==> config.mk <==
export PLATFORM = ihp-sg13g2
export DESIGN_NAME = reg_bank8
export DESIGN_NICKNAME = d
export VERILOG_FILES = /design/src/rtl/reg_bank8.sv
export SDC_FILE = /design/constraint.sdc
export NUM_CORES = 1
export LEC_CHECK = 0
export BUFFER_PORTS_ARGS = -buffer_cell sg13g2_buf_2
export CORE_UTILIZATION = 60
export DETAILED_ROUTE_END_ITERATION = 16
export PLACE_DENSITY = 0.82
export RECOVER_POWER = 25
export REMOVE_ABC_BUFFERS = 1
export SYNTH_ARGS = -nofsm -noshare
export SYNTH_HDL_FRONTEND = slang
export SYNTH_SLANG_ARGS = --single-unit
==> constraint.sdc <==
create_clock -name clock -period 4.72 [get_ports clock]
set_input_delay 0.236 -clock clock [delete_from_list [all_inputs] [get_ports clock]]
set_output_delay 0.236 -clock clock [all_outputs]
set_load 0.02 [all_outputs]
==> src/rtl/reg_bank8.sv <==
// Eight-entry register bank with two registered read ports and a sequenced clear.
// Optional macro REG_BANK8_BYPASS_EN forwards same-edge write data to the read ports.
module reg_bank8 #(
  parameter int WIDTH = 16
) (
  input  logic             clock,
  input  logic             reset,
  input  logic             load,
  input  logic [2:0]       waddr,
  input  logic [WIDTH-1:0] in,
  input  logic             clr,
  input  logic [2:0]       raddr_a,
  input  logic [2:0]       raddr_b,
  output logic [WIDTH-1:0] out_a,
  output logic [WIDTH-1:0] out_b,
  output logic             busy
);

  typedef enum logic {IDLE, CLEAR} state_t;

  state_t           state, state_nxt;
  logic [2:0]       cnt, cnt_nxt;
  logic             wr_en;
  logic [WIDTH-1:0] regs [8];
  logic [WIDTH-1:0] rd_a, rd_b;

  // NOTE: every output of this block gets a default first so no latch is inferred.
  always_comb begin
    state_nxt = state;
    cnt_nxt   = cnt;
    busy      = 1'b0;
    wr_en     = 1'b0;
    case (state)
      IDLE: begin
        if (clr) begin
          state_nxt = CLEAR;
          cnt_nxt   = 3'd0;
        end else begin
          wr_en = load;
        end
      end
      CLEAR: begin
        busy    = 1'b1;
        cnt_nxt = cnt + 3'd1;
        if (cnt == 3'd7) state_nxt = IDLE;
      end
      default: state_nxt = IDLE;
    endcase
  end

  // NOTE: state registers use non-blocking assignments so all flops update together.
  always_ff @(posedge clock or posedge reset) begin
    if (reset) begin
      state <= IDLE;
      cnt   <= 3'd0;
    end else begin
      state <= state_nxt;
      cnt   <= cnt_nxt;
    end
  end

  // NOTE: the array is small flops, not a RAM, so it can and must reset to zero.
  always_ff @(posedge clock or posedge reset) begin
    if (reset) begin
      for (int i = 0; i < 8; i++) regs[i] <= '0;
    end else if (state == CLEAR) begin
      regs[cnt] <= '0;
    end else if (wr_en) begin
      regs[waddr] <= in;
    end
  end

`ifdef REG_BANK8_BYPASS_EN
  assign rd_a = (wr_en && waddr == raddr_a) ? in : regs[raddr_a];
  assign rd_b = (wr_en && waddr == raddr_b) ? in : regs[raddr_b];
`else
  assign rd_a = regs[raddr_a];
  assign rd_b = regs[raddr_b];
`endif

  always_ff @(posedge clock or posedge reset) begin
    if (reset) begin
      out_a <= '0;
      out_b <= '0;
    end else begin
      out_a <= rd_a;
      out_b <= rd_b;
    end
  end

endmodule

Word level (Yosys, flattened, before mapping):

Index checks and enable logic that the tools add are counted.

* register bits after elaboration: 164
* output and inout bits: 33
* logic and storage cells: 52

* add/subtract/negate cells: 1
* order comparisons: 6
* equality and inequality tests: 2
* muxes and demuxes: 21
* bitwise operators: 7
* reductions and logical operators: 3

Operator list (count)
* two-way mux 128 bit: 2
* AND 128 bit: 1
* bitwise mux 128 bit: 1
* inverter 128 bit: 1
* binary-select mux 16 bit (select 3 bit): 2
* demux 16 bit (select 3 bit): 2
* two-way mux 16 bit: 6
* greater-or-equal comparator 4 bit, second input constant: 4
* inverter 3 -> 4 bit: 4
* less-than comparator 4 x 1 -> 1 bit, second input constant: 2
* case mux 3 bit (2 select lines): 1
* two-way mux 1 bit: 5
* adder 3 x 1 -> 3 bit, second input constant: 1
* equality test 3 bit, second input constant: 1
* two-way mux 3 bit: 1
* logical AND 1 bit: 2
* inequality test 2 bit, second input constant: 1
* case mux 1 bit (2 select lines): 1
* nonzero test 2 bit: 1
* inverter 1 bit: 1

Logic depth before layout (Yosys ltp):

Gate-level depths: netlist of run 1.

* depth after elaboration: 8
* gate-level depth with buffers: 7
* mapped depth without buffers: 3

Worst setup path before layout of run 1:

OpenSTA, ideal clock, no wires.

* path kind: input-to-reg
* start: input raddr_a[0]
* end: register out_a[10]
* library setup time: 122 ps
* arrival time: 906 ps
* data required time: 4598 ps
* path slack: 3692 ps
* stages: 4
* path buffers: 2
* cells stage by stage: buf_2 buf_2 mux4_1 mux2_1

* longest elaborated chain between the ends: 4

Ends and longest elaborated chain
* start, declared: RTL line 12 `input logic [2:0] raddr_a,`
* inverter 3 -> 4 bit (not written as such): RTL line 77 `assign rd_a = regs[raddr_a];`
* binary-select mux 16 bit (select 3 bit): RTL line 77
* two-way mux 16 bit (not written as such) (2 in a row): RTL line 77
* via rd_a[10]: RTL line 25 `logic [WIDTH-1:0] rd_a, rd_b;`
* end signal, assigned: RTL line 86 `out_a <= rd_a;`
* end, declared: RTL line 14 `output logic [WIDTH-1:0] out_a,`

The timed path passes the listed nets, and every way through them passes these cells. The select of a mux whose other input is x is not followed.
A chain may end at the register's enable or synchronous reset.

Worst setup path after layout of run 1:

* start: register cnt[0]
* end: register regs[47] (netlist name)

* longest elaborated chain between the ends: 8
* elaborated cells between the ends (all ways): 9

Ends and longest elaborated chain
* start, declared: RTL line 22 `logic [2:0] cnt, cnt_nxt;`
* start signal, assigned: RTL line 58 `cnt <= cnt_nxt;`
* inverter 3 -> 4 bit (not written as such) *: RTL line 67 `regs[cnt] <= '0;`
* greater-or-equal comparator 4 bit (not written as such) or less-than comparator 4 x 1 -> 1 bit (tied branches): RTL line 67
* logical AND 1 bit (not written as such): RTL line 67
* two-way mux 16 bit (not written as such): RTL line 67
* demux 16 bit (select 3 bit) *: RTL line 67
* inverter 128 bit (no source line) *
* AND 128 bit (no source line) *
* two-way mux 128 bit *: RTL line 66 `end else if (state == CLEAR) begin`
* end signal, assigned by index: RTL line 69 `regs[waddr] <= in;`
* end, declared: RTL line 24 `logic [WIDTH-1:0] regs [8];`

Every way passes the cells marked *; elsewhere a longest branch is shown, timed or not.

==> results.md, run 1 <==
- Most used DFF post-synth: dfrbpq_1
- Top delay family on crit path: buffers and inverters
- Mapped Cells: 744
- Initial DRC count: 476
- Die height: 200 um
- Synth top area cells: dfrbpq_1, mux2_1, mux4_1
- IO Pins: 62
- GR Overflow Total: 0
- Layout area overhead: 11.7%
- Tapcells: 0
- Port bufs: 61
- Share of the synthesized area in the top cell type: 49.2%
- Sw power: 1.01 mW
- Routed WL: 32,100 um
- Total inserted antenna cells: 0
- Tot Pwr: 4.50 mW
- Cell taking the most area after synthesis: dfrbpq_1
- CP dominant cell by count: buf_1
- Core Region: 0.0267 mm2
- VDD IR max: 1770 uV
- Fin Setup TNS: 0 ns
- Top-count cell post-synth: dfrbpq_1
- Routability cong.: 0.482
- Metal2 wire length: 17,200 um
- CP required: 4.97 ns
- Synth Register Bits: 164
- Metal3 Wirelength: 13,600 um
- Max-fanout violation count: 1
- Leakage dissipation: 679 nW
- Residual DRC count: 0
- Skew-Pair Late Insertion Delay: 0.38 ns
- Hold Buf Count CTS: 0
- Fin. max-slew vios: 0
- Commonest cells in the netlist: dfrbpq_1, mux2_1, inv_1
- Crit path cell chain: nor2b_1, buf_1, buf_1, buf_1, buf_1, a21oi_1, mux2_1
- Initial antenna violation count: 0
- Unique masters post-synth: 18
- Metal4 WL: 1330 um
- Fmax achieved: 579 MHz
- Pwr dens: 247 mW/mm2
- CTS root buffer: buf_8
- Final HPWL DP: 23,000 um
- Period minus WS final: 1.73 ns
- Max Cap Viol: 0
- Post_cts resized: 0
- Combinational power share: 17.3%
- Setup crit end kind: flip-flop
- 1st-pass router iterations: 5
- Worst min path class: input pin to flip-flop
- Crit-path slowest cell: buf_1
- CTS sink cnt: 164
- Synth Cell Area: 0.0163 mm2
- Startpoint types: flip-flop
- Max incr delay on CP: 0.27 ns
- Vias per cell: 7.23
- Setup ws final: 2.99 ns
- Clock share of power: 32.5%
- Layout Skew: 0.00841 ns
- Crit Path Max Fanout: 8
- Buf+Inv Stages, Crit Path: 4
- FP Rows: 43
- Max Buffers Root-to-Sink: 3
- Die width: 200 um
- Postcts setup bufs: 0
- Arrival @ worst endpoint: 1.98 ns
- Synth Area per Inst: 21.9 um2
- Die area: 0.0400 mm2
- Share of cells above drive strength 1: 12.7%
- Sequential Power Share: 50.2%
- Failing checks: fanout limit
- Wirelength per Cell: 36.9 um
- Number of global-route vias before repair: 6,533
- H-tree levels: 5
- First-pass GRT wire length: 48,900 um
- Switching Fraction: 22.4%
- Clock Pin Slew Worst Setup and Hold Paths: 0.03 ns
- Initial Util: 61.1%
- Vias: 6,301
- Final nets: 898
- Crit Path Category: flip-flop to flip-flop
- Final worst-path cycle share: 36.6%
- Status: finished, violations left
- Largest net degree at the start of global routing: 17
- Register area share after synthesis: 49.2%
- Setup WS pre-CTS: 2.99 ns
- YS warnings: 1
- Routed Antenna Nets: 0
- Final Hold Vio Count: 0
- Int Pwr: 3.49 mW
- Gr usage total: 10.8%
- TritonCTS clock tree: built
- RSZ-0062 raised after global routing: no
- Final setup vio count: 0
- Worst slew pin tran: 0.571 ns
- Total CTS buffers: 49
- Headroom to the max-slew limit: 77.2%
==> power by group through the flow <==
stage / Combinational, mW / Sequential, mW / Clock, mW
after floorplan: 0.428 / 2.27 / 0
after detailed placement: 0.753 / 2.27 / 0
after global routing: 0.830 / 2.27 / 1.53
after global placement: 0.735 / 2.26 / 0
after CTS: 0.767 / 2.26 / 1.47
final: 0.776 / 2.26 / 1.46
==> area by class of cell <==
| cell class | instances | area, um2 |
|---|---|---|
| Clock buffer | 49 | 1500 |
| Inverter | 114 | 621 |
| Fill cell | 1079 | 8450 |
| Sequential cell | 164 | 8030 |
| Timing Repair Buffer | 158 | 1250 |
| Multi-Input combinational cell | 382 | 6790 |
| Clock inverter | 4 | 21.8 |
==> worst paths after layout <==
kind | end | cells after the start | start | slack [ns]
worst max register to register | regs[47] | 7 | cnt[0] | 2.99
worst min register to register | cnt[2] | 2 | cnt[2] | 0.36
min in group asynchronous | regs[57] | 2 | reset | 0.27
worst min-delay path | regs[124] | 2 | in[12] | 0.11
worst max-delay path | regs[47] | 7 | cnt[0] | 2.99
max in group asynchronous | out_a[15] | 7 | reset | 3.36
==> routing by layer <==
metal   global-route usage, %  vias to the layer above  share of wire, %
Metal5                      0                        -            0.0031
Metal4                  0.289                        2               4.1
Metal3                   16.3                      231                42
Metal2                   28.0                     3044                54
Metal1                      -                     3024                 -
==> flip-flops by register name, indices dropped and copies added (netlist names) <==
register and count:
state 1, out_a 16, cnt 3, out_b 16
regs 128
==> through the flow <==
step | area, um2 | instances | utilization, % | hold slack, ns
CTS | 18200 | 871 | 68.3 | 0.0836
global placement | 16700 | 818 | 62.6 | 0.307
floorplan | 15400 | 660 | - | 0.295
finish | 18200 | 871 | 68.3 | 0.107
detailed placement | 16700 | 818 | 62.6 | 0.344
global route | 18200 | 871 | 68.3 | 0.0795
==> kinds of logic after synthesis <==
kind of cell	count (synthesis)	share of synthesized area [%]
mux	225	32.9
buf+inv	198	9.10
simple gates	42	2.40
flops	164	49.2
compound gates	115	6.40
==> cells in the final DEF (no fill, tap or decap) <==
cell,n
nand4_1,3
inv_1,118
mux2_1,161
buf_8,33
nand3_1,4
dfrbpq_1,164
mux4_1,64
nor2_2,2
buf_1,99
and2_1,19
nor3_1,1
buf_2,59
o21ai_1,2
a21oi_1,113
nand2_1,6
buf_16,16
nor2b_1,6
nor4_2,1
Note: power is estimated with default switching activity, not from simulation.
==> inputs of run 2 (changes only) <==
--- a/config.mk
+++ b/config.mk
@@ -5,10 +5,11 @@
 export SDC_FILE = /design/constraint.sdc
 export NUM_CORES = 1
 export LEC_CHECK = 0
+export ABC_AREA = 1
 export BUFFER_PORTS_ARGS = -buffer_cell sg13g2_buf_2
-export CORE_UTILIZATION = 60
+export CORE_UTILIZATION = 56
 export DETAILED_ROUTE_END_ITERATION = 16
-export PLACE_DENSITY = 0.82
+export PLACE_DENSITY = 0.79
 export RECOVER_POWER = 25
 export REMOVE_ABC_BUFFERS = 1
 export SYNTH_ARGS = -nofsm -noshare
==> constraint.sdc (replaced) <==
create_clock -name clock -period 1.5 [get_ports clock]
set_input_delay 0.075 -clock clock [delete_from_list [all_inputs] [get_ports clock]]
set_output_delay 0.075 -clock clock [all_outputs]
set_load 0.02 [all_outputs]
==> results.md, run 2 <==
- Routed Antenna Nets: 0 (unchanged)
- Die area: 0.0509 mm2 (+27%)
- Top-count cell post-synth: nand2_1
- Setup crit end kind: flip-flop
- Final setup vio count: 0 (unchanged)
- Number of global-route vias before repair: 11.4k (+74%)
- Gr usage total: 12.4% (+1.5 points)
- Die width: 226 um (+13%)
- Mapped Cells: 1,735 (+130%)
- Leakage dissipation: 935 nW (+38%)
- GR Overflow Total: 0 (unchanged)
- Layout Skew: 0.00851 ns (+0.0000960 ns)
- Biggest register: regs
- IO Pins: 62 (unchanged)
- CP required: 1.75 ns (-3.22 ns)
- Arrival @ worst endpoint: 1.65 ns (-0.33 ns)
- Top flop regs: regs (128), out_a (16), out_b (16)
- FP Rows: 50 (+16%)
- Total inserted antenna cells: 0 (unchanged)
- Synth Register Bits: 164 (unchanged)
- Residual DRC count: 0 (unchanged)
- Postcts setup bufs: 0 (unchanged)
- First-pass GRT wire length: 74,200 um (+52%)
- Commonest cells in the netlist: nand2_1, inv_1, nand3_1
- TritonCTS clock tree: built
- Layout area overhead: 12.9%
- Setup WS pre-CTS: 0.209 ns (-2.78 ns)
- Setup ws final: 0.103 ns (-2.89 ns)
- Pwr dens: 741 mW/mm2 (+200%)
- Share of cells above drive strength 1: 8.75% (-4.0 points)
- Fin area: 0.0230 mm2 (+26%)
- Port bufs: 61 (unchanged)
- Most common cell after layout, fill and taps aside: nand2_1
- Crit Path Category: flip-flop to flip-flop
- Period minus WS final: 1.40 ns (-0.330 ns)
- H-tree levels: 5 (unchanged)
- Register area share after synthesis: 39.5% (-9.8 points)
- Initial Util: 56.7% (-4.5 points)
- Final nets: 1,982 (+120%)
- Largest net degree at the start of global routing: 17 (unchanged)
- Wirelength per Cell: 24.4 um (-34%)
- Max FFs per register: 128 (unchanged)
- Worst slew pin tran: 0.440 ns (-0.131 ns)
- YS warnings: 1 (unchanged)
- Most used DFF post-synth: dfrbpq_1
- Die height: 226 um (+13%)
- RSZ-0062 raised after global routing: no
- Synth top area cells: dfrbpq_1, nand2_1, nand3_1
- Initial DRC count: 812 (+71%)
- Vias per cell: 5.99 (-17%)
- Crit Path Max Fanout: 8 (unchanged)
- Max-fanout violation count: 1 (unchanged)
- Total CTS buffers: 49 (unchanged)
- VDD IR max: 21,400 uV (+1100%)
- Fillcell total: 1,920 (+78%)
- Core Region: 0.0359 mm2 (+35%)
- Worst min path class: input pin to flip-flop
- Final Non-Filler Cells: 1,955 (+120%)
- Status: finished, violations left
- Unique masters post-synth: 20 (+2)
- Routed WL: 47,700 um (+48%)
- Synth Cell Area: 0.0204 mm2 (+25%)
- Fmax achieved: 716 MHz (+24%)
- Commonest cells after routing, fill and taps aside: nand2_1, buf_1, inv_1, nand3_1, dfrbpq_1
- Startpoint types: flip-flop
- Placement Cell Area: 0.0212 mm2 (+27%)
- Share of the synthesized area in the top cell type: 39.5% (-9.8 points)
- Skew-Pair Late Insertion Delay: 0.37 ns (about the same)
- Fin. max-slew vios: 0 (unchanged)
- Max Cap Viol: 0 (unchanged)
- CTS root buffer: buf_8
- CTS sink cnt: 164 (unchanged)
- Tapcells: 0 (unchanged)
- Cell taking the most area after synthesis: dfrbpq_1
- Final worst-path cycle share: 93.2% (+57 points)
- Final Hold Vio Count: 0 (unchanged)
- Vias: 11.7k (+86%)
- Routability cong.: 0.499 (+3.5%)
- Synth Area per Inst: 11.7 um2 (-46%)
- Worst hold margin: 0.0679 ns (-0.0393 ns)
- Final HPWL DP: 37,100 um (+61%)
- Clock Pin Slew Worst Setup and Hold Paths: 0.03 ns (about the same)
- Initial antenna violation count: 0 (unchanged)
- Max Buffers Root-to-Sink: 3 (unchanged)
- Headroom to the max-slew limit: 82.4% (+5.2 points)
- DP Cell Count: 1,883 (+130%)
- 1st-pass router iterations: 5 (unchanged)
- Failing checks: fanout limit
## run 2: critical path, stage by stage, from the launching register on
cell      delay [ns]
dfrbpq_1        0.24
buf_1           0.16
buf_1           0.15
buf_1           0.13
nor2_1          0.19
inv_1           0.15
o21ai_1         0.15
nand2_1         0.07
nand2_1         0.04
## run 2: path summary, 6_finish.rpt
kind | from | to | slack (ns) | cells after the start
worst max-delay path | state | regs[124] | 0.10 | 8
worst min-delay path | raddr_b[0] | out_b[11] | 0.07 | 5
worst max register to register | state | regs[124] | 0.10 | 8
worst min register to register | regs[86] | regs[86] | 0.29 | 2
max in group asynchronous | reset | out_a[2] | 0.67 | 5
min in group asynchronous | reset | cnt[2] | 0.22 | 3
## run 2: timing repair
item | CTS | global route
resized for setup | 0 | 0
hold buffers | 19 | 0
endpoints found under the hold margin | 41 | 0
setup endpoints to repair | 0 | 0
## run 2: cells by family (layout without fill, tap and decap cells)
group,after synthesis,in the layout,share of synthesized area [%]
and+or+nand+nor,1188,1188,45.1
AOI/OAI and AO/OA,93,93,4.29
buffers and inverters,290,510,11.1
DFF,164,164,39.5
## run 2: power breakdown
group / switching [mW] / internal, mW
sequential: 0.564 / 7.48
combinational: 2.88 / 1.41
clock: 1.52 / 3.17
total: 4.97 / 12.1
## run 2: per-stage QoR
stage | setup TNS, ns | utilization (%) | power, mW
global placement | 0 | 59.0 | 12.1
floorplan | -343.88 | - | 10.5
finish | 0 | 64.0 | 17.0
global route | 0 | 64.0 | 17.8
CTS | 0 | 64.1 | 16.9
detailed placement | 0 | 59.0 | 12.2
## run 2: final cells by class
cell class | instances | area (um2) | area share [%]
clock inverter | 4 | 21.8 | 0.0947
inverter | 182 | 1010 | 4.41
multi-input combinational | 1281 | 10100 | 43.8
timing repair buffer | 275 | 2340 | 10.2
clock buffer | 49 | 1500 | 6.55
sequential | 164 | 8030 | 35.0
## run 2: per-layer routing
layer / track usage [%] / vias up / share of wire, % / wire length, um
Metal3: 21.7 / 549 / 49 / 23500
Metal5: 0 / - / 0.22 / 105
Metal4: 0.215 / 6 / 6.1 / 2920
Metal1: - / 5819 / - / -
Metal2: 28.1 / 5331 / 44 / 21200
==> inputs of run 3 (changes only) <==
--- a/config.mk
+++ b/config.mk
@@ -5,9 +5,8 @@
 export SDC_FILE = /design/constraint.sdc
 export NUM_CORES = 1
 export LEC_CHECK = 0
-export ABC_AREA = 1
 export BUFFER_PORTS_ARGS = -buffer_cell sg13g2_buf_2
-export CORE_UTILIZATION = 56
+export CORE_UTILIZATION = 55
 export DETAILED_ROUTE_END_ITERATION = 16
 export PLACE_DENSITY = 0.79
 export RECOVER_POWER = 25
==> results.md, run 3 (synthesized netlist as in run 1, its figures left out) <==
- Final nets: 935 (-53%)
- CTS sink cnt: 164 (unchanged)
- Leakage dissipation: 807 nW (-14%)
- Clock Pin Slew Worst Setup and Hold Paths: 0.03 ns (about the same)
- Worst min path class: input pin to flip-flop
- Failing checks: fanout limit
- Gr usage total: 10.1% (-2.2 points)
- Layout area overhead: 15.2%
- Total CTS buffers: 49 (unchanged)
- Initial Util: 55.8% (-0.87 points)
- Skew-Pair Late Insertion Delay: 0.38 ns (about the same)
- Routed WL: 32,000 um (-33%)
- Wirelength per Cell: 35.3 um (+45%)
- RSZ-0062 raised after global routing: no
- Crit Path Category: flip-flop to flip-flop
- Status: finished, violations left
- Port bufs: 61 (unchanged)
- Layout Skew: 0.0194 ns (+0.0109 ns)
- Combinational power share: 18.1% (-7.1 points)
- Reg2reg start: state
- Seq. cell area: 0.00803 mm2 (unchanged)
- FP Rows: 45 (-10%)
- Fin. max-slew vios: 0 (unchanged)
- Max incr delay on CP: 0.24 ns (about the same)
- Routed Antenna Nets: 0 (unchanged)
- Int Pwr: 11.1 mW (-7.8%)
- Top delay family on crit path: buffers and inverters
- Crit path cell chain: buf_1, nor2b_1, buf_1, buf_1, a21oi_1, mux2_1
- Final Non-Filler Cells: 908 (-54%)
- Setup crit end kind: flip-flop
- Final worst-path cycle share: 90.7% (-2.4 points)
- Hold Crit Start: waddr[1]
- Metal2 Track Usage GR: 24.8% (-3.3 points)
- Max Buffers Root-to-Sink: 3 (unchanged)
- Metal3 usage: 16.2% (-5.5 points)
- Period minus WS final: 1.36 ns (-0.0362 ns)
- Sequential Power Share: 49.5% (+2.2 points)
- Vias per cell: 6.90 (+15%)
- IO Pins: 62 (unchanged)
- Core Region: 0.0292 mm2 (-19%)
- Worst hold margin: 0.0591 ns (-0.00876 ns)
- Tapcells: 0 (unchanged)
- Commonest cells after routing, fill and taps aside: dfrbpq_1, mux2_1, inv_1, a21oi_1, buf_1
- GR Overflow Total: 0 (unchanged)
- Share of cells above drive strength 1: 14.5% (+5.8 points)
- Switching Fraction: 22.2% (-7.0 points)
- GRT Metal4 Usage: 0.311% (+0.095 points)
- Worst slew pin tran: 0.469 ns (+0.0285 ns)
- Initial antenna violation count: 0 (unchanged)
- Top flop regs: regs (128), out_a (16), out_b (16)
- CP dominant cell by count: buf_1
- Clock share of power: 32.3% (+4.8 points)
- R2r setup slk: 0.14 ns (+0.04 ns)
- Vias: 6,265 (-46%)
- Crit-path slowest cell: dfrbpq_1
- Die width: 207 um (-8.2%)
- Die area: 0.0429 mm2 (-16%)
- Postcts setup bufs: 0 (unchanged)
- Top Usage Layer GRT: Metal2
- Total inserted antenna cells: 0 (unchanged)
- Initial DRC count: 380 (-53%)
- Max Cap Viol: 0 (unchanged)
- Hold Buf Count CTS: 19 (unchanged)
- Worst Setup SP: state
- Headroom to the max-slew limit: 81.3% (-1.1 points)
- Pwr dens: 760 mW/mm2 (+2.6%)
- Die height: 207 um (-8.2%)
- Crit Path Max Fanout: 8 (unchanged)
- Most common cell after layout, fill and taps aside: dfrbpq_1
- Startpoint types: flip-flop
- Fmax achieved: 735 MHz (+2.7%)
- Final HPWL DP: 23,100 um (-38%)
- Residual DRC count: 0 (unchanged)
- Arrival @ worst endpoint: 1.62 ns (-0.03 ns)
- Combined area of the multi-input logic cells: 0.00679 mm2 (-32%)
- Buf+Inv Stages, Crit Path: 3 (-1)
- VDD IR max: 9380 uV (-56%)
- H-tree levels: 5 (unchanged)
- Max FFs per register: 128 (unchanged)
- Routability cong.: 0.490 (-1.7%)
- Fillcell total: 1,277 (-33%)
- Final Hold Vio Count: 0 (unchanged)
- 1st-pass router iterations: 4 (-1)
- CTS root buffer: buf_8
- Post_cts resized: 0 (unchanged)
- DP Cell Count: 836 (-56%)
- TritonCTS clock tree: built
- Sw power: 3.16 mW (-36%)
- CP required: 1.75 ns (about the same)
- Largest net degree at the start of global routing: 17 (unchanged)
- Max-fanout violation count: 1 (unchanged)
- Final setup vio count: 0 (unchanged)
- Number of global-route vias before repair: 6,565 (-42%)
- First-pass GRT wire length: 49,000 um (-34%)
- Biggest register: regs
run 3: cell count changes in the layout (fill, tap and decap cells not counted), moves of 19 or more:
cell | before | now
a21oi_1 | 1 | 113
and2_1 | 0 | 19
buf_1 | 182 | 96
inv_1 | 176 | 118
mux2_1 | 0 | 161
mux4_1 | 0 | 64
nand2_1 | 883 | 6
nand2_2 | 29 | 0
nand2b_1 | 81 | 0
nand3_1 | 167 | 4
nor2_1 | 23 | 0
o21ai_1 | 86 | 2
run 3: power groups by stage:
stage                     logic (mW)  clock network [mW]  registers, mW
after floorplan                 1.35                   0           7.16
after global placement          2.44                   0           7.08
after detailed placement        2.52                   0           7.12
after CTS                       2.58                4.63           7.07
after global routing            2.80                4.82           7.12
final                           2.59                4.62           7.08
run 3: path summary, 6_finish.rpt:
path	to	cells after the start
max	regs[115]	6
min	regs[0]	3
max reg2reg	regs[115]	6
min reg2reg	cnt[2]	2
max in group asynchronous	regs[48]	6
min in group asynchronous	regs[51]	3
run 3: worst register-to-register path, stage delays in order (launching register included):
cell	delay, ns
dfrbpq_1	0.24
buf_1	0.16
nor2b_1	0.19
buf_1	0.19
buf_1	0.21
a21oi_1	0.13
mux2_1	0.14
run 3: metal layers:
metal | up-vias | share of wire [%] | routed length, um
Metal1 | 3101 | - | -
Metal5 | - | 0.066 | 21
Metal2 | 2976 | 50 | 16200
Metal4 | 2 | 4.5 | 1430
Metal3 | 186 | 45 | 14400
run 3: stage by stage:
stage	setup TNS (ns)	instance area (um2)	worst slack (ns)	total power [mW]	utilization [%]
final	0	18800	0.139	14.3	64.3
after global routing	0	18800	0.0484	14.7	64.3
after CTS	0	18800	0.175	14.3	64.4
after detailed placement	0	17000	0.186	9.64	58.2
after global placement	0	17000	0.255	9.53	58.1
after floorplan	-298.56	15400	-1.57	8.50	-
run 3: cell type report:
type | instances | area share (%)
Multi-Input combinational cell | 382 | 36.2
Inverter | 114 | 3.30
Timing Repair Buffer | 195 | 9.66
Clock inverter | 4 | 0.116
Sequential cell | 164 | 42.8
Clock buffer | 49 | 8.01
